## src/rtl/uart_tx_arbiter_if.sv

```systemverilog
// Bundle between the requesting clients, the shared uart_tx_top and the arbiter.
// slave = arbiter side, master = clients plus transmitter side.
interface uart_tx_arbiter_if #(
  parameter int NUM_REQ = 4,
  parameter int DATA_W  = 8
);
  localparam int ID_W = (NUM_REQ > 1) ? $clog2(NUM_REQ) : 1;

  logic [NUM_REQ-1:0]        req_valid;
  logic [NUM_REQ*DATA_W-1:0] req_data;
  logic [NUM_REQ-1:0]        req_parity_en;
  logic [NUM_REQ-1:0]        req_parity_type;
  logic [NUM_REQ-1:0]        req_ready;
  logic [DATA_W-1:0]         tx_data;
  logic                      tx_data_valid;
  logic                      tx_parity_en;
  logic                      tx_parity_type;
  logic                      tx_done;
  logic                      busy;
  logic [ID_W-1:0]           grant_id;
  logic                      timeout_err;

  modport slave (
    input  req_valid, req_data, req_parity_en, req_parity_type, tx_done,
    output req_ready, tx_data, tx_data_valid, tx_parity_en, tx_parity_type,
           busy, grant_id, timeout_err
  );

  modport master (
    output req_valid, req_data, req_parity_en, req_parity_type, tx_done,
    input  req_ready, tx_data, tx_data_valid, tx_parity_en, tx_parity_type,
           busy, grant_id, timeout_err
  );
endinterface

```

## src/rtl/uart_tx_arbiter.sv

```systemverilog
// Round-robin arbiter sharing one uart_tx_top among NUM_REQ byte requesters.
// Define UART_TX_ARB_TIMEOUT_EN to enable the WAIT_DONE timeout (TIMEOUT cycles).
module uart_tx_arbiter #(
  parameter int NUM_REQ = 4,
  parameter int DATA_W  = 8,
  parameter int TIMEOUT = 4095
) (
  input  logic              clk1,
  input  logic              rst,
  uart_tx_arbiter_if.slave  bus
);
  localparam int ID_W = (NUM_REQ > 1) ? $clog2(NUM_REQ) : 1;

  typedef enum logic [1:0] {S_IDLE, S_LOAD, S_WAIT_DONE} state_t;

  state_t               r_state;
  logic [ID_W-1:0]      r_last;
  logic [NUM_REQ-1:0]   r_req_ready;
  logic [DATA_W-1:0]    r_tx_data;
  logic                 r_tx_data_valid;
  logic                 r_tx_parity_en;
  logic                 r_tx_parity_type;
  logic                 r_busy;
  logic [ID_W-1:0]      r_grant_id;

  logic [DATA_W-1:0]    w_req_bytes [NUM_REQ];
  logic                 w_found;
  logic [ID_W-1:0]      w_winner;
  logic [ID_W-1:0]      w_idx;

  for (genvar g = 0; g < NUM_REQ; g++) begin : g_bytes
    assign w_req_bytes[g] = bus.req_data[g*DATA_W +: DATA_W];
  end

  // Search order starts just after the last completed grant, wrapping around.
  always_comb begin
    // NOTE: every variable gets a default first so no path leaves it unassigned (no latch).
    w_found  = 1'b0;
    w_winner = '0;
    w_idx    = '0;
    for (int i = 1; i <= NUM_REQ; i++) begin
      w_idx = ID_W'((int'(r_last) + i) % NUM_REQ);
      if (!w_found && bus.req_valid[w_idx]) begin
        w_found  = 1'b1;
        w_winner = w_idx;
      end
    end
  end

`ifdef UART_TX_ARB_TIMEOUT_EN
  localparam int CNT_W = $clog2(TIMEOUT + 1);
  logic [CNT_W-1:0] r_cnt;
  logic             r_timeout_err;
  assign bus.timeout_err = r_timeout_err;
`else
  logic w_unused_timeout;
  assign w_unused_timeout = (TIMEOUT != 0);
  assign bus.timeout_err  = 1'b0;
`endif

  always_ff @(posedge clk1 or negedge rst) begin
    if (!rst) begin
      // NOTE: sequential state is updated with non-blocking assignments only.
      r_state          <= S_IDLE;
      r_last           <= ID_W'(NUM_REQ - 1);
      r_req_ready      <= '0;
      r_tx_data        <= '0;
      r_tx_data_valid  <= 1'b0;
      r_tx_parity_en   <= 1'b0;
      r_tx_parity_type <= 1'b0;
      r_busy           <= 1'b0;
      r_grant_id       <= '0;
`ifdef UART_TX_ARB_TIMEOUT_EN
      r_cnt            <= '0;
      r_timeout_err    <= 1'b0;
`endif
    end else begin
      r_req_ready     <= '0;
      r_tx_data_valid <= 1'b0;
`ifdef UART_TX_ARB_TIMEOUT_EN
      r_timeout_err   <= 1'b0;
`endif
      case (r_state)
        S_IDLE: begin
          if (w_found) begin
            r_tx_data        <= w_req_bytes[w_winner];
            r_tx_parity_en   <= bus.req_parity_en[w_winner];
            r_tx_parity_type <= bus.req_parity_type[w_winner];
            r_req_ready      <= NUM_REQ'(1) << w_winner;
            r_tx_data_valid  <= 1'b1;
            r_busy           <= 1'b1;
            r_grant_id       <= w_winner;
            r_state          <= S_LOAD;
          end
        end
        S_LOAD: begin
          r_state <= S_WAIT_DONE;
`ifdef UART_TX_ARB_TIMEOUT_EN
          r_cnt   <= '0;
`endif
        end
        S_WAIT_DONE: begin
          // tx_done on the final timeout cycle takes precedence over the error.
          if (bus.tx_done) begin
            r_busy  <= 1'b0;
            r_last  <= r_grant_id;
            r_state <= S_IDLE;
          end
`ifdef UART_TX_ARB_TIMEOUT_EN
          else if (r_cnt == CNT_W'(TIMEOUT - 1)) begin
            r_busy        <= 1'b0;
            r_last        <= r_grant_id;
            r_timeout_err <= 1'b1;
            r_state       <= S_IDLE;
          end else begin
            r_cnt <= r_cnt + 1'b1;
          end
`endif
        end
        default: r_state <= S_IDLE;
      endcase
    end
  end

  assign bus.req_ready      = r_req_ready;
  assign bus.tx_data        = r_tx_data;
  assign bus.tx_data_valid  = r_tx_data_valid;
  assign bus.tx_parity_en   = r_tx_parity_en;
  assign bus.tx_parity_type = r_tx_parity_type;
  assign bus.busy           = r_busy;
  assign bus.grant_id       = r_grant_id;
endmodule
```

## src/flat_wrapper.sv

```systemverilog
// flat-port wrapper written by rule: the top's interface ports become plain ports
module uart_tx_arbiter_flat 
#(
  parameter int NUM_REQ = 4,
  parameter int DATA_W  = 8,
  parameter int TIMEOUT = 4095
)
  (clk1, rst, bus_req_valid, bus_req_data, bus_req_parity_en, bus_req_parity_type, bus_tx_done, bus_req_ready, bus_tx_data, bus_tx_data_valid, bus_tx_parity_en, bus_tx_parity_type, bus_busy, bus_grant_id, bus_timeout_err);
  uart_tx_arbiter_if #(.NUM_REQ(NUM_REQ), .DATA_W(DATA_W)) bus_i ();
  input  logic clk1;
  input  logic rst;
  input wire logic [$bits(bus_i.req_valid)-1:0] bus_req_valid;
  input wire logic [$bits(bus_i.req_data)-1:0] bus_req_data;
  input wire logic [$bits(bus_i.req_parity_en)-1:0] bus_req_parity_en;
  input wire logic [$bits(bus_i.req_parity_type)-1:0] bus_req_parity_type;
  input wire logic [$bits(bus_i.tx_done)-1:0] bus_tx_done;
  output wire logic [$bits(bus_i.req_ready)-1:0] bus_req_ready;
  output wire logic [$bits(bus_i.tx_data)-1:0] bus_tx_data;
  output wire logic [$bits(bus_i.tx_data_valid)-1:0] bus_tx_data_valid;
  output wire logic [$bits(bus_i.tx_parity_en)-1:0] bus_tx_parity_en;
  output wire logic [$bits(bus_i.tx_parity_type)-1:0] bus_tx_parity_type;
  output wire logic [$bits(bus_i.busy)-1:0] bus_busy;
  output wire logic [$bits(bus_i.grant_id)-1:0] bus_grant_id;
  output wire logic [$bits(bus_i.timeout_err)-1:0] bus_timeout_err;
  assign bus_i.req_valid = bus_req_valid;
  assign bus_i.req_data = bus_req_data;
  assign bus_i.req_parity_en = bus_req_parity_en;
  assign bus_i.req_parity_type = bus_req_parity_type;
  assign bus_i.tx_done = bus_tx_done;
  assign bus_req_ready = bus_i.req_ready;
  assign bus_tx_data = bus_i.tx_data;
  assign bus_tx_data_valid = bus_i.tx_data_valid;
  assign bus_tx_parity_en = bus_i.tx_parity_en;
  assign bus_tx_parity_type = bus_i.tx_parity_type;
  assign bus_busy = bus_i.busy;
  assign bus_grant_id = bus_i.grant_id;
  assign bus_timeout_err = bus_i.timeout_err;
  uart_tx_arbiter #(.NUM_REQ(NUM_REQ), .DATA_W(DATA_W), .TIMEOUT(TIMEOUT)) u_core (.clk1(clk1), .rst(rst), .bus(bus_i));
endmodule
```

## config.mk

```make
export PLATFORM = asap7
export DESIGN_NAME = uart_tx_arbiter_flat
export DESIGN_NICKNAME = d
export VERILOG_FILES = /design/src/rtl/uart_tx_arbiter_if.sv /design/src/rtl/uart_tx_arbiter.sv /design/src/flat_wrapper.sv
export SDC_FILE = /design/constraint.sdc
export NUM_CORES = 1
export LEC_CHECK = 0
export BUFFER_PORTS_ARGS = -buffer_cell BUFx4_ASAP7_75t_R
export CAP_MARGIN = 20
export CORE_MARGIN = 1.2
export CORE_UTILIZATION = 47
export CORNER = WC
export CTS_BUF_LIST = BUFx2_ASAP7_75t_R BUFx4_ASAP7_75t_R BUFx8_ASAP7_75t_R
export CTS_CLUSTER_DIAMETER = 8
export CTS_CLUSTER_SIZE = 8
export DETAILED_ROUTE_END_ITERATION = 10
export PLACE_DENSITY = 0.79
export SYNTH_ARGS = -nofsm -noshare
export SYNTH_HDL_FRONTEND = slang
export SYNTH_SLANG_ARGS = --single-unit
```

## constraint.sdc

```tcl
# times in ps, capacitances in fF
create_clock -name clk1 -period 370 [get_ports clk1]
set_input_delay 37 -clock clk1 [delete_from_list [all_inputs] [get_ports clk1]]
set_output_delay 37 -clock clk1 [all_outputs]
set_load 0.5 [all_outputs]
```

---- Word-level counts from Yosys, hierarchy flattened ----
Index checks and enable logic that the tools add are counted.
storage, ports and cells
  register bits after elaboration ......... 22
  bits in latches ......................... 0
  bits in writable memories ............... 0
  bits in read-only memories .............. 0
  input port bits ......................... 47
  output and inout port bits .............. 19
  logic and storage cells ................. 70
  memories ................................ 0
operators by class
  $add $sub $neg .......................... 4
  multipliers ............................. 0
  divide/modulo/power cells ............... 0
  order comparisons ....................... 6
  eq/ne operators ......................... 4
  shift-type cells ........................ 1
  mux-type cells .......................... 33
  bitwise gates (word level) .............. 1
  reduce and logical (&&, ||, !) cells .... 12
operators with widths
  kind                                                        number
  binary-select mux 8 bit (select 2 bit)                      1
  two-way mux 8 bit                                           2
  less-than comparator 2 x 3 -> 1 bit, second input constant  5
  two-way mux 1 bit                                           14
  binary-select mux 1 bit (select 2 bit)                      6
  two-way mux 2 bit                                           6
  two-way mux 4 bit                                           2
  one-hot mux 2 bit (3 select lines)                          1
  AND reduction 2 bit                                         3
  adder 2 x 1 -> 2 bit, second input constant                 2
  adder 2 bit, second input constant                          2
  left shift 1 x 2 -> 4 bit, first input constant             1
  >= comparator 3 bit, second input constant                  1
  logical AND 1 bit                                           3
  logical NOT 1 bit                                           3
  inverter 2 -> 3 bit                                         1
  AND reduction 3 bit                                         1
  == test 2 x 1 -> 1 bit, second input constant               1
  == test 2 bit, second input constant                        1
  logical NOT 2 bit                                           1
  != test 2 x 1 -> 1 bit, second input constant               1
  != test 2 bit, second input constant                        1
  one-hot mux 1 bit (2 select lines)                          1
  nonzero test 2 bit                                          1

---- Longest topological paths before layout ----
Gate-level depths: netlist of the first run.
  depth in word-level cells ............... 17
  gate-level depth with buffers ........... 7

---- Worst setup path before layout of the first run ----
Ideal clock, no wire load.
  path type ............................... reg2reg
  start ................................... reg u_core.r_last[0]
  end ..................................... reg u_core.r_tx_data[0] (netlist: u_core.bus.tx_data[0])
  setup time .............................. 34.6 ps
  data arrival time ....................... 360.8 ps
  data required time ...................... 335.4 ps
  slack ................................... -25.4 ps
  stages on the path, launching flop included .. 7
  buffers on the path ..................... 1
  clock period less this slack ............ 395.4 ps
  cells stage by stage .................... DFFASRHQNx1 AND2x2 OR3x1 BUFx6f NAND2x2 AND3x1 OA31x2
on the way
  longest elaborated chain between the ends .. 17
  elaborated cells on any way between the ends .. 31
ends and longest elaborated chain
  item                                                  line                    source
  start, declared                                       uart_tx_arbiter.sv:17   logic [ID_W-1:0] r_last;
  start signal, assigned                                uart_tx_arbiter.sv:65   r_last <= ID_W'(NUM_REQ - 1);
  start signal, assigned                                uart_tx_arbiter.sv:106  r_last <= r_grant_id;
  adder 2 x 1 -> 2 bit                                  uart_tx_arbiter.sv:42   w_idx = ID_W'((int'(r_last) + i) % NUM_REQ);
  binary-select mux 1 bit (select 2 bit)                uart_tx_arbiter.sv:43   if (!w_found && bus.req_valid[w_idx]) begin
  two-way mux 1 bit (not written as such)               uart_tx_arbiter.sv:43
  two-way mux 1 bit                                     uart_tx_arbiter.sv:43
  logical NOT 1 bit                                     uart_tx_arbiter.sv:43
  logical AND 1 bit                                     uart_tx_arbiter.sv:43
  two-way mux 1 bit                                     uart_tx_arbiter.sv:43
  logical NOT 1 bit                                     uart_tx_arbiter.sv:43
  logical AND 1 bit                                     uart_tx_arbiter.sv:43
  two-way mux 1 bit                                     uart_tx_arbiter.sv:43
  logical NOT 1 bit                                     uart_tx_arbiter.sv:43
  logical AND 1 bit                                     uart_tx_arbiter.sv:43
  two-way mux 2 bit                                     uart_tx_arbiter.sv:43
  inverter 2 -> 3 bit (not written as such)             uart_tx_arbiter.sv:86   r_tx_data <= w_req_bytes[w_winner];
  binary-select mux 8 bit (select 2 bit)                uart_tx_arbiter.sv:86
  two-way mux 8 bit (not written as such) (2 in a row)  uart_tx_arbiter.sv:86
  end signal, assigned                                  uart_tx_arbiter.sv:86
  end, declared                                         uart_tx_arbiter.sv:19   logic [DATA_W-1:0] r_tx_data;
Several ways; a longest one is shown, not always the timed one. The select of a mux whose other input is x is not followed.
A chain may end at the register's enable or synchronous reset.

---- Worst setup path after layout of the first run ----
  start ................................... reg u_core.r_last[1]
  end ..................................... reg u_core.r_tx_parity_en (netlist: u_core.bus.tx_parity_en)
on the way
  longest elaborated chain between the ends .. 15
  elaborated cells on any way between the ends .. 29
ends and longest elaborated chain
  item                                     line                   source
  adder 2 x 1 -> 2 bit                     uart_tx_arbiter.sv:42
  binary-select mux 1 bit (select 2 bit)   uart_tx_arbiter.sv:43
  two-way mux 1 bit (not written as such)  uart_tx_arbiter.sv:43
  two-way mux 1 bit                        uart_tx_arbiter.sv:43
  logical NOT 1 bit                        uart_tx_arbiter.sv:43
  logical AND 1 bit                        uart_tx_arbiter.sv:43
  two-way mux 1 bit                        uart_tx_arbiter.sv:43
  logical NOT 1 bit                        uart_tx_arbiter.sv:43
  logical AND 1 bit                        uart_tx_arbiter.sv:43
  two-way mux 1 bit                        uart_tx_arbiter.sv:43
  logical NOT 1 bit                        uart_tx_arbiter.sv:43
  logical AND 1 bit                        uart_tx_arbiter.sv:43
  two-way mux 2 bit                        uart_tx_arbiter.sv:43
  binary-select mux 1 bit (select 2 bit)   uart_tx_arbiter.sv:87  r_tx_parity_en <= bus.req_parity_en[w_winner];
  two-way mux 1 bit (not written as such)  uart_tx_arbiter.sv:87
  end signal, assigned                     uart_tx_arbiter.sv:87
  end, declared                            uart_tx_arbiter.sv:21  logic r_tx_parity_en;
Several ways; a longest one is shown, not always the timed one. The select of a mux whose other input is x is not followed.

==> results of run 1 <==
==> flip-flops by register name (all words and copies together) (netlist names) <==
signal,flops
u_core.bus.busy,1
u_core.bus.tx_parity_en,1
u_core.bus.tx_parity_type,1
u_core.bus.tx_data,8
u_core.bus.req_ready,4
u_core.r_state,2
u_core.bus.grant_id,2
u_core.bus.tx_data_valid,1
u_core.r_last,2
==> cells in the final DEF (no fill, tap or decap), types with 2 or more instances in the layout <==
cell and count:
AND2x4 2, AND3x1 29, AO21x1 6, BUFx2 12
BUFx3 7, BUFx4 64, BUFx6f 8, DFFASRHQNx1 22
INVx1 25, NAND2x1 13, NAND3x2 2, NOR2x1 2
OA21x2 33, OA31x2 10, OAI21x1 3, OR2x2 3
OR3x1 3, TIEHIx1 22
==> how the worst max path moves through the flow <==
stage / start / to / slack (ps) / depth (start not counted)
after global placement: u_core.r_last[0]$_DFFE_PN1P_ / u_core.bus.tx_data[1]$_DFFE_PN0P_ / -1 / 6
after global routing: u_core.r_last[1]$_DFFE_PN1P_ / u_core.bus.tx_data[6]$_DFFE_PN0P_ / -26 / 5
final: u_core.r_last[1]$_DFFE_PN1P_ / u_core.bus.tx_parity_en$_DFFE_PN0P_ / -17 / 5
after CTS: u_core.r_last[1]$_DFFE_PN1P_ / u_core.bus.tx_parity_en$_DFFE_PN0P_ / -12 / 5
after detailed placement: u_core.r_last[1]$_DFFE_PN1P_ / u_core.bus.tx_parity_en$_DFFE_PN0P_ / -7 / 6
after floorplan: u_core.r_last[0]$_DFFE_PN1P_ / u_core.bus.tx_data[0]$_DFFE_PN0P_ / -23 / 6
==> logic make-up after synthesis <==
family          count (synthesis)  synth area share
other cells                     2          0.003701
flops                          22            0.3529
simple gates                   60            0.2424
buf+inv                        39            0.1129
compound gates                 54            0.2881
==> metal layers <==
layer | up-vias | share of wire | track usage
M1 | 771 | - | -
M2 | 1022 | 0.33 | 0.1411
M3 | 115 | 0.48 | 0.1411
M4 | 32 | 0.11 | 0.02740
M5 | 0 | 0.084 | 0.04701
M6 | 0 | 0 | 0
M7 | - | 0 | 0
==> metrics by stage <==
stage | power, mW | hold WS, ps | utilization | instance area (um2) | setup TNS (ps)
detailed placement | 0.3728 | 58.58 | 0.6825 | 32.34 | -42.41
CTS | 0.4100 | 15.21 | 0.7068 | 33.49 | -100.7
global placement | 0.3698 | 58.05 | 0.6825 | 32.34 | -1.491
finish | 0.4241 | 14.91 | 0.7243 | 34.32 | -151.5
floorplan | 0.3085 | -5.842 | - | 24.64 | -170.1
global route | 0.4416 | 13.70 | 0.7243 | 34.32 | -253.2
==> layout make-up <==
class,count,area (um2),share of cell area
inverters,26,1.152,0.03356
clock buffers,3,0.2187,0.006372
tie cells,23,1.006,0.02931
repair buffers,88,8.967,0.2613
flip-flops and latches,22,8.340,0.2430
clock inverters,1,0.07290,0.002124
well taps,50,1.458,0.04248
multi-input cells,115,13.11,0.3819
==> power by group through the flow <==
stage	Clock, mW	Sequential (mW)	Combinational (mW)
finish	0.0248	0.115	0.285
global route	0.0268	0.116	0.298
CTS	0.0252	0.115	0.270
detailed placement	0	0.117	0.256
global placement	0	0.116	0.254
floorplan	0	0.116	0.193
==> critical path, delay by kind of cell (launching register included) <==
family          cells  cell delay, ps
compound gates      1              42
buf+inv             1              44
flops               1             120
simple gates        3             152
==> what timing repair did <==
item / 4_1_cts / 5_1_grt
endpoints found under the setup margin: 11 / 15
gates resized for setup: 5 / 9
hold buffers: 3 / 0
setup buffers: 5 / 1
gates cloned: 1 / 3
pin swaps: 1 / 5
endpoints found under the hold margin: 23 / 0
==> flow_summary.ini, run 1 <==
[run_status]
outcome = complete, but fails checks
violations = setup timing

[cells_and_area]
fillCellCount = 274
nets = 326
diodes = 0
drive_above_1_share = 0.5360
area_delta_synth_final_pct = 45.22
final_cells = 328

[worst_hold_path]
worst_hold_path.endpoint = u_core.r_state[1]$_DFFE_PN0P_
whs_path_depth = 4
min_from = bus_tx_done
hold_path_class = in -> reg

[global_route]
grt-ovfl-total = 0
grt_pass1_wl_um = 837
grt_pass1_vias = 1912
grt_use_total = 0.07265
grt_max_degree = 23

[critical_path]
rr_endpoint = u_core.bus.tx_parity_en$_DFFE_PN0P_
worst_setup_path_end_kind = flip-flop
arrival_ps = 434
reg2reg_depth = 5
required_ps = 417
slowest_delay_ps = 120
reg2reg_from = u_core.r_last[1]$_DFFE_PN1P_
cp_cell_sequence = BUFx3 > OR3x2 > NAND2x2 > AND3x1 > OA31x2
worstSetupPathType = reg -> reg
critPathLaunchType = flip-flop
crit_slowest_cell = DFFASRHQNx1
critPathMaxFanout = 7
ff2ff_setup_slack_ps = -17

[power]
p_sw_mw = 0.1530
internal_power_mw = 0.2707
switching_share = 0.3608
p_per_area_nw_per_um2 = 12360
combPwrFrac = 0.671
peakVddDrop_mv = 3.426
p_leak_nw = 365.7
clock_power_share = 0.059
pwr-share-seq = 0.270

[detailed_routing]
wl_m4_um = 61
drc = 0
vias_per_cell = 5.915
route.final.wire_length_um = 547
dr_wl_m3_um = 262
drt_iter0_markers = 36
ant_nets = 0
wl_m2_um = 178
dr.pass1.iters = 2
wl_per_cell_um = 1.668
vias = 1940

[placed_design]
dp_cells = 311
portBuffers = 64
routabilityCongestion = 0.5073
dp_hpwl_um = 411.1
dp_slack_ps = -6.608

[sta]
period_minus_slack_ps = 386.7
fin_skew_ps = 8.057
setup_viol = 14
min_period_over_period = 1.045
rsz0062_at_grt = true
fmax_ghz = 2.586
tightestPinTransition_ps = 147.6
drv_slew = 0
finalHoldViolCount = 0
worst_slack_ps = -16.74
slew_headroom = 0.5388

[floorplanning]
initial_core_util = 0.4988
fp-row-count = 25
ios = 66
die-area_um2 = 90.08
coreArea_um2 = 47.39
dieWidth_um = 9.491
fp.dieH_um = 9.491

[yosys]
ys_ff_latch = 22
synthArstFlopShare = 1.000
synth_top_area_share = 0.3529
seq_area_frac_synth = 0.3529
synth_cells = 177
syn_avg_cell_area_um2 = 0.1335
synth_warnings = 1
yosysMostFrequentCell = OA21x2
yosys_most_used_dff = DFFASRHQNx1
yosys.area.top_type = DFFASRHQNx1
synth_cell_types = 27
synthTopCellsByArea = DFFASRHQNx1, OA21x2, AND3x1
synthTopCellsByCount = OA21x2, AND3x1, INVx1
synth_area_um2 = 23.63

[cts]
clk_pin_slew_ps = 61
h-tree-depth = 1
cts_tree = done
clock-sinks = 22
clk_latency_ps = 73
cts_buffers = 3
clk_path_buf_depth = 2
cts-root-buf = BUFx2

[run]
maxCapViolations = 0
Note: power is estimated with default switching activity, not from simulation.
==> run 2: changes to the inputs <==
--- a/config.mk
+++ b/config.mk
@@ -8,13 +8,12 @@
 export BUFFER_PORTS_ARGS = -buffer_cell BUFx4_ASAP7_75t_R
 export CAP_MARGIN = 20
 export CORE_MARGIN = 1.2
-export CORE_UTILIZATION = 47
+export CORE_UTILIZATION = 52
 export CORNER = WC
 export CTS_BUF_LIST = BUFx2_ASAP7_75t_R BUFx4_ASAP7_75t_R BUFx8_ASAP7_75t_R
-export CTS_CLUSTER_DIAMETER = 8
 export CTS_CLUSTER_SIZE = 8
 export DETAILED_ROUTE_END_ITERATION = 10
-export PLACE_DENSITY = 0.79
+export PLACE_DENSITY = 0.83
 export SYNTH_ARGS = -nofsm -noshare
 export SYNTH_HDL_FRONTEND = slang
 export SYNTH_SLANG_ARGS = --single-unit
==> constraint.sdc (replaced) <==
# times in ps, capacitances in fF
create_clock -name clk1 -period 430 [get_ports clk1]
set_input_delay 43 -clock clk1 [delete_from_list [all_inputs] [get_ports clk1]]
set_output_delay 43 -clock clk1 [all_outputs]
set_load 0.5 [all_outputs]
==> run 2 against run 1 <==
Sequential power is 13% lower; the run now ends clean; clock power shrank 14%; flip-flop and latch count unchanged; sequential share of layout area up 1.5 points; critical path type unchanged.
==> flow_summary.ini, run 2 (synthesized netlist as in run 1, its figures left out) <==
[run]
maxCapViolations = 0

[cells_and_area]
nets = 314
mostFrequentLayoutCells = BUFx4, OA21x2, AND3x1
final_common_cell = BUFx4
diodes = 0
drive_above_1_share = 0.5038
postLayoutCellArea_um2 = 32.37
final_util = 0.7460
largest_reg_flops = 8
area_delta_synth_final_pct = 36.95

[critical_path]
required_ps = 482
reg2reg_from = u_core.r_last[0]$_DFFE_PN1P_
critPathLaunchType = flip-flop
reg2reg_depth = 6
worstSetupPathType = reg -> reg
arrival_ps = 467
rr_endpoint = u_core.bus.req_ready[0]$_DFF_PN0_
critPathMaxFanout = 13
worst_setup_path_end_kind = flip-flop
ff2ff_setup_slack_ps = 15

[global_route]
grt_pass1_wl_um = 808
grt_max_degree = 23
grt-busiest-layer = M2
grt_pass1_vias = 1838
grtUsagem3 = 0.1368
m4_usage = 0.02997
gr-usage-m2 = 0.1448
grt-ovfl-total = 0
grt_use_total = 0.07252

[cts]
cts_buffers = 3
clock-sinks = 22
clk_pin_slew_ps = 60
cts_tree = done
cts-root-buf = BUFx2
h-tree-depth = 1
clk_path_buf_depth = 2
clk_latency_ps = 71

[detailed_routing]
wl_m4_um = 61
vias = 1875
drt_iter0_markers = 33
route.final.wire_length_um = 482
dr_wl_m3_um = 222
wl_per_cell_um = 1.535
drc = 0
wl_m2_um = 157
dr.pass1.iters = 3
ant_nets = 0
vias_per_cell = 5.971

[placed_design]
post_dp_cell_area_um2 = 31.57
routabilityCongestion = 0.5152
portBuffers = 64
dp_hpwl_um = 394.6

[floorplanning]
dieWidth_um = 9.141
fp.dieH_um = 9.141
ios = 66
initial_core_util = 0.5447
die-area_um2 = 83.56
fp-row-count = 24
coreArea_um2 = 43.39

[sta]
fmax_ghz = 2.408
hold_ws_ps = 15.84
drv_slew = 0
rsz0062_at_grt = false
setup_viol = 0
slew_headroom = 0.5372
fin_skew_ps = 6.118
period_minus_slack_ps = 415.2
finalHoldViolCount = 0
tightestPinTransition_ps = 148.1
tns_ps = 0
min_period_over_period = 0.9657

[power]
clock_power_share = 0.064
p_leak_nw = 331.2
p_per_area_nw_per_um2 = 10260
combPwrFrac = 0.635
p_sw_mw = 0.1204
switching_share = 0.3626
peakVddDrop_mv = 2.970
internal_power_mw = 0.2114
pwr-share-seq = 0.301

[run_status]
outcome = complete, no violations

[worst_hold_path]
hold_path_class = in -> async
[run 2: cell count changes in the layout (fill, tap and decap cells not counted), sizes merged]
cell | previous run | this run
BUF | 91 | 80
AND2 | 4 | 3
[run 2: power by group through the flow]
stage                     clock network, mW  registers [mW]  logic, mW
after global placement                    0           0.101      0.208
after detailed placement                  0           0.102      0.210
after floorplan                           0          0.0996      0.165
after CTS                            0.0219           0.100      0.210
after global routing                 0.0231           0.102      0.223
final                                0.0213          0.0999      0.211
[run 2: metal layers]
metal  vias to the layer above  part of all wire
M1                         748                 -
M2                         969              0.33
M3                         125              0.46
M4                          33              0.13
M5                           0             0.083
M6                           0                 0
M7                           -                 0
[run 2: worst max-delay path, stage by stage (launching register included)]
cell,delay [ps]
DFFASRHQNx1,122
AND2x2,53
OR3x1,62
BUFx2,59
AND2x2,44
OR2x2,39
NOR2x1,16
[run 2: what timing repair did]
action,4_1_cts,5_1_grt
hold buffers,4,1
gates resized for setup,0,0
setup buffers,0,2
setup endpoints to repair,0,7
hold endpoints to repair,22,1
[run 2: worst max-delay path by stage]
stage	from	slack, ps	to
4_1_cts	u_core.r_last[1]$_DFFE_PN1P_	8	u_core.bus.tx_parity_en$_DFFE_PN0P_
2_1_floorplan	u_core.r_last[0]$_DFFE_PN1P_	35	u_core.bus.tx_data[0]$_DFFE_PN0P_
5_1_grt	u_core.r_last[1]$_DFFE_PN1P_	2	u_core.bus.tx_data[6]$_DFFE_PN0P_
3_5_place_dp	u_core.r_last[1]$_DFFE_PN1P_	17	u_core.bus.tx_parity_en$_DFFE_PN0P_
3_3_place_gp	u_core.r_last[0]$_DFFE_PN1P_	20	u_core.bus.req_ready[0]$_DFF_PN0_
6_report	u_core.r_last[0]$_DFFE_PN1P_	15	u_core.bus.req_ready[0]$_DFF_PN0_
[run 2: layout make-up]
cell class / count / area, um2
clock inverter: 1 / 0.07290
tap: 48 / 1.400
timing repair buffer: 77 / 7.640
inverter: 26 / 1.152
fill: 249 / 11.02
clock buffer: 3 / 0.2187
multi-input combinational: 114 / 12.54
tie: 23 / 1.006
sequential: 22 / 8.340
[run 2: stage by stage]
step / setup slack [ps] / power, mW / instances
detailed placement: 16.65 / 0.3113 / 303
floorplan: 34.60 / 0.2642 / 198
finish: 14.77 / 0.3321 / 314
CTS: 8.326 / 0.3325 / 311
global placement: 20.39 / 0.3091 / 303
global route: 2.449 / 0.3479 / 314
==> run 3: changes to the inputs <==
--- a/config.mk
+++ b/config.mk
@@ -5,15 +5,16 @@
 export SDC_FILE = /design/constraint.sdc
 export NUM_CORES = 1
 export LEC_CHECK = 0
+export ABC_AREA = 1
 export BUFFER_PORTS_ARGS = -buffer_cell BUFx4_ASAP7_75t_R
 export CAP_MARGIN = 20
 export CORE_MARGIN = 1.2
-export CORE_UTILIZATION = 52
+export CORE_UTILIZATION = 55
 export CORNER = WC
 export CTS_BUF_LIST = BUFx2_ASAP7_75t_R BUFx4_ASAP7_75t_R BUFx8_ASAP7_75t_R
 export CTS_CLUSTER_SIZE = 8
 export DETAILED_ROUTE_END_ITERATION = 10
-export PLACE_DENSITY = 0.83
+export PLACE_DENSITY = 0.84
 export SYNTH_ARGS = -nofsm -noshare
 export SYNTH_HDL_FRONTEND = slang
 export SYNTH_SLANG_ARGS = --single-unit
==> run 3 against run 2 <==
Utilization is 6.9 points higher; fmax is 17% lower; setup slack worse by 85 ps; die area is 12% higher; clock-buffer cell count stayed put; critical endpoint is now u_core.bus.tx_data[6]$_DFFE_PN0P_; the flow now finishes with violations (setup timing); sequential share of layout area is 5.5 points lower; critical path depth is 7 higher; clock skew is 0.95 ps higher; register-to-register slack worse by 85 ps; synthesized cell count is 38% higher; final area is 27% higher.
==> flow_summary.ini, run 3 <==
[run_status]
outcome = complete, but fails checks
violations = setup timing

[yosys]
synthTopCellsByCount = INVx1, NAND2x1, NOR2x1
syn_avg_cell_area_um2 = 0.1191
synthXorXnorAreaFrac = 0.01154
synth_cells = 244
synth_comb_area_leader = simple AND/OR/NAND/NOR gates
synthTopCellsByArea = DFFASRHQNx1, NAND2x1, AOI21x1
synthArstFlopShare = 1.000
ys_ff_latch = 22
seq_area_frac_synth = 0.2870
synth_area_um2 = 29.06
synth_compound_gate_area_share = 0.2278
synthAdderAreaFrac = 0
synth_cell_types = 25
yosys.area.top_type = DFFASRHQNx1
synth-simple-area-share = 0.3532
synth_warnings = 1
synth_top_area_share = 0.2870
yosys_most_used_dff = DFFASRHQNx1

[sta]
rsz0062_at_grt = true
fmax_ghz = 1.999
period_minus_slack_ps = 500.1
min_period_over_period = 1.163
finalHoldViolCount = 0
slew_headroom = 0.5806
fin_skew_ps = 7.070
worst_slack_ps = -70.15
drv_slew = 0
setup_viol = 17
tightestPinTransition_ps = 134.2

[global_route]
grt_max_degree = 21
grt_pass1_wl_um = 984
grt_pass1_vias = 2336
grt_use_total = 0.08265
grt-ovfl-total = 0

[worst_hold_path]
hold_path_class = in -> async

[floorplanning]
initial_core_util = 0.5763
dieWidth_um = 9.668
fp.dieH_um = 9.668
coreArea_um2 = 50.42
ios = 66
fp-row-count = 26
die-area_um2 = 93.47

[cells_and_area]
final_cells = 414
mostFrequentLayoutCells = BUFx4, INVx1, NAND2x1
regArea_um2 = 8.340
drive_above_1_share = 0.3757
fillCellCount = 266
final_common_cell = BUFx4
diodes = 0
largest_reg_flops = 8
area_delta_synth_final_pct = 41.39
nets = 410
multiInputGateArea_um2 = 17.57

[critical_path]
required_ps = 477
worst_setup_path_end_kind = flip-flop
worstSetupPathType = reg -> reg
crit_family = buffers and inverters
path_buf_inv = 4
ff2ff_setup_slack_ps = -70
crit_slowest_cell = DFFASRHQNx1
arrival_ps = 547
critPathMaxFanout = 13
critPathLaunchType = flip-flop
slowest_delay_ps = 105
cp_cell_sequence = BUFx6f > NAND2x1 > BUFx3 > AOI21x1 > NOR2x1 > BUFx3 > NAND3x1 > OAI21x1 > BUFx6f > NAND2x1 > NAND2x1 > AOI21x1 > AOI21x1

[detailed_routing]
vias = 2335
drc = 0
ant_nets = 0
dr.pass1.iters = 2
wl_per_cell_um = 1.401
drt_iter0_markers = 17
vias_per_cell = 5.640
route.final.wire_length_um = 580

[cts]
clock-sinks = 22
h-tree-depth = 1
cts_buffers = 3
clk_path_buf_depth = 2
cts-root-buf = BUFx2
clk_pin_slew_ps = 62
cts_tree = done
clk_latency_ps = 73

[placed_design]
routabilityCongestion = 0.5399
dp_hpwl_um = 494.4
dp_cells = 404
portBuffers = 64

[run]
maxCapViolations = 0
==> run 3: metal layers <==
layer	wire (um)	GRT usage
M2	198	0.1773
M3	282	0.1674
M4	54	0.01396
M5	45	0.04266
M6	0	0
M7	0	0
==> run 3: kinds of logic (layout without fill, tap and decap cells) <==
| logic type | Yosys count | in the layout |
|---|---|---|
| compound gates | 59 | 59 |
| xor+xnor | 2 | 2 |
| buf+inv | 56 | 153 |
| flops | 22 | 22 |
| other cells | 2 | 23 |
| simple gates | 103 | 103 |
==> run 3: per-stage QoR <==
stage          setup slack [ps]  hold WS (ps)  setup TNS (ps)  utilization  area [um2]
6_report                 -70.15         16.11          -827.6       0.8149       41.09
5_1_grt                  -86.34         16.30           -1116       0.8149       41.09
4_1_cts                  -65.97         13.91          -800.1       0.8126       40.97
3_5_place_dp             -69.14         64.76          -869.2       0.7929       39.98
3_3_place_gp             -56.65         64.75          -711.5       0.7929       39.98
2_1_floorplan            -79.98        0.1576           -1071            -       30.15
==> run 3: area by class of cell <==
cell class              count  area share
tie cells                  23     0.02449
repair buffers            104      0.2516
inverters                  45     0.04933
clock buffers               3    0.005323
well taps                  52     0.03691
clock inverters             1    0.001774
multi-input cells         164      0.4276
flip-flops and latches     22      0.2030
==> run 3: final timing paths <==
path | start | endpoint | cells past startpoint
worst max register to register | u_core.r_last[0]$_DFFE_PN1P_ | u_core.bus.tx_data[6]$_DFFE_PN0P_ | 13
worst max-delay path | u_core.r_last[0]$_DFFE_PN1P_ | u_core.bus.tx_data[6]$_DFFE_PN0P_ | 13
worst min-delay path | rst | u_core.r_last[0]$_DFFE_PN1P_ | 4
min in group clk1 | bus_req_data[18] | u_core.bus.tx_data[2]$_DFFE_PN0P_ | 5
worst min register to register | u_core.bus.tx_data[5]$_DFFE_PN0P_ | u_core.bus.tx_data[5]$_DFFE_PN0P_ | 3
max in group asynchronous | rst | u_core.bus.tx_parity_en$_DFFE_PN0P_ | 5
==> run 3: timing repair <==
action | in CTS | in global routing
pin swaps | 1 | 0
resized for setup | 4 | 2
endpoints found under the hold margin | 22 | 0
setup endpoints to repair | 17 | 18
hold buffers | 4 | 0
setup buffers | 2 | 0
==> run 3: tightest hold or removal path, stage by stage <==
cell and delay [ps]:
BUFx2 19, BUFx2 23, BUFx2 23, BUFx4 35
Power of run 3 is left out: the tool's default activity adds up to more than one toggle a clock period on the data nets, which glitch-free logic cannot reach.
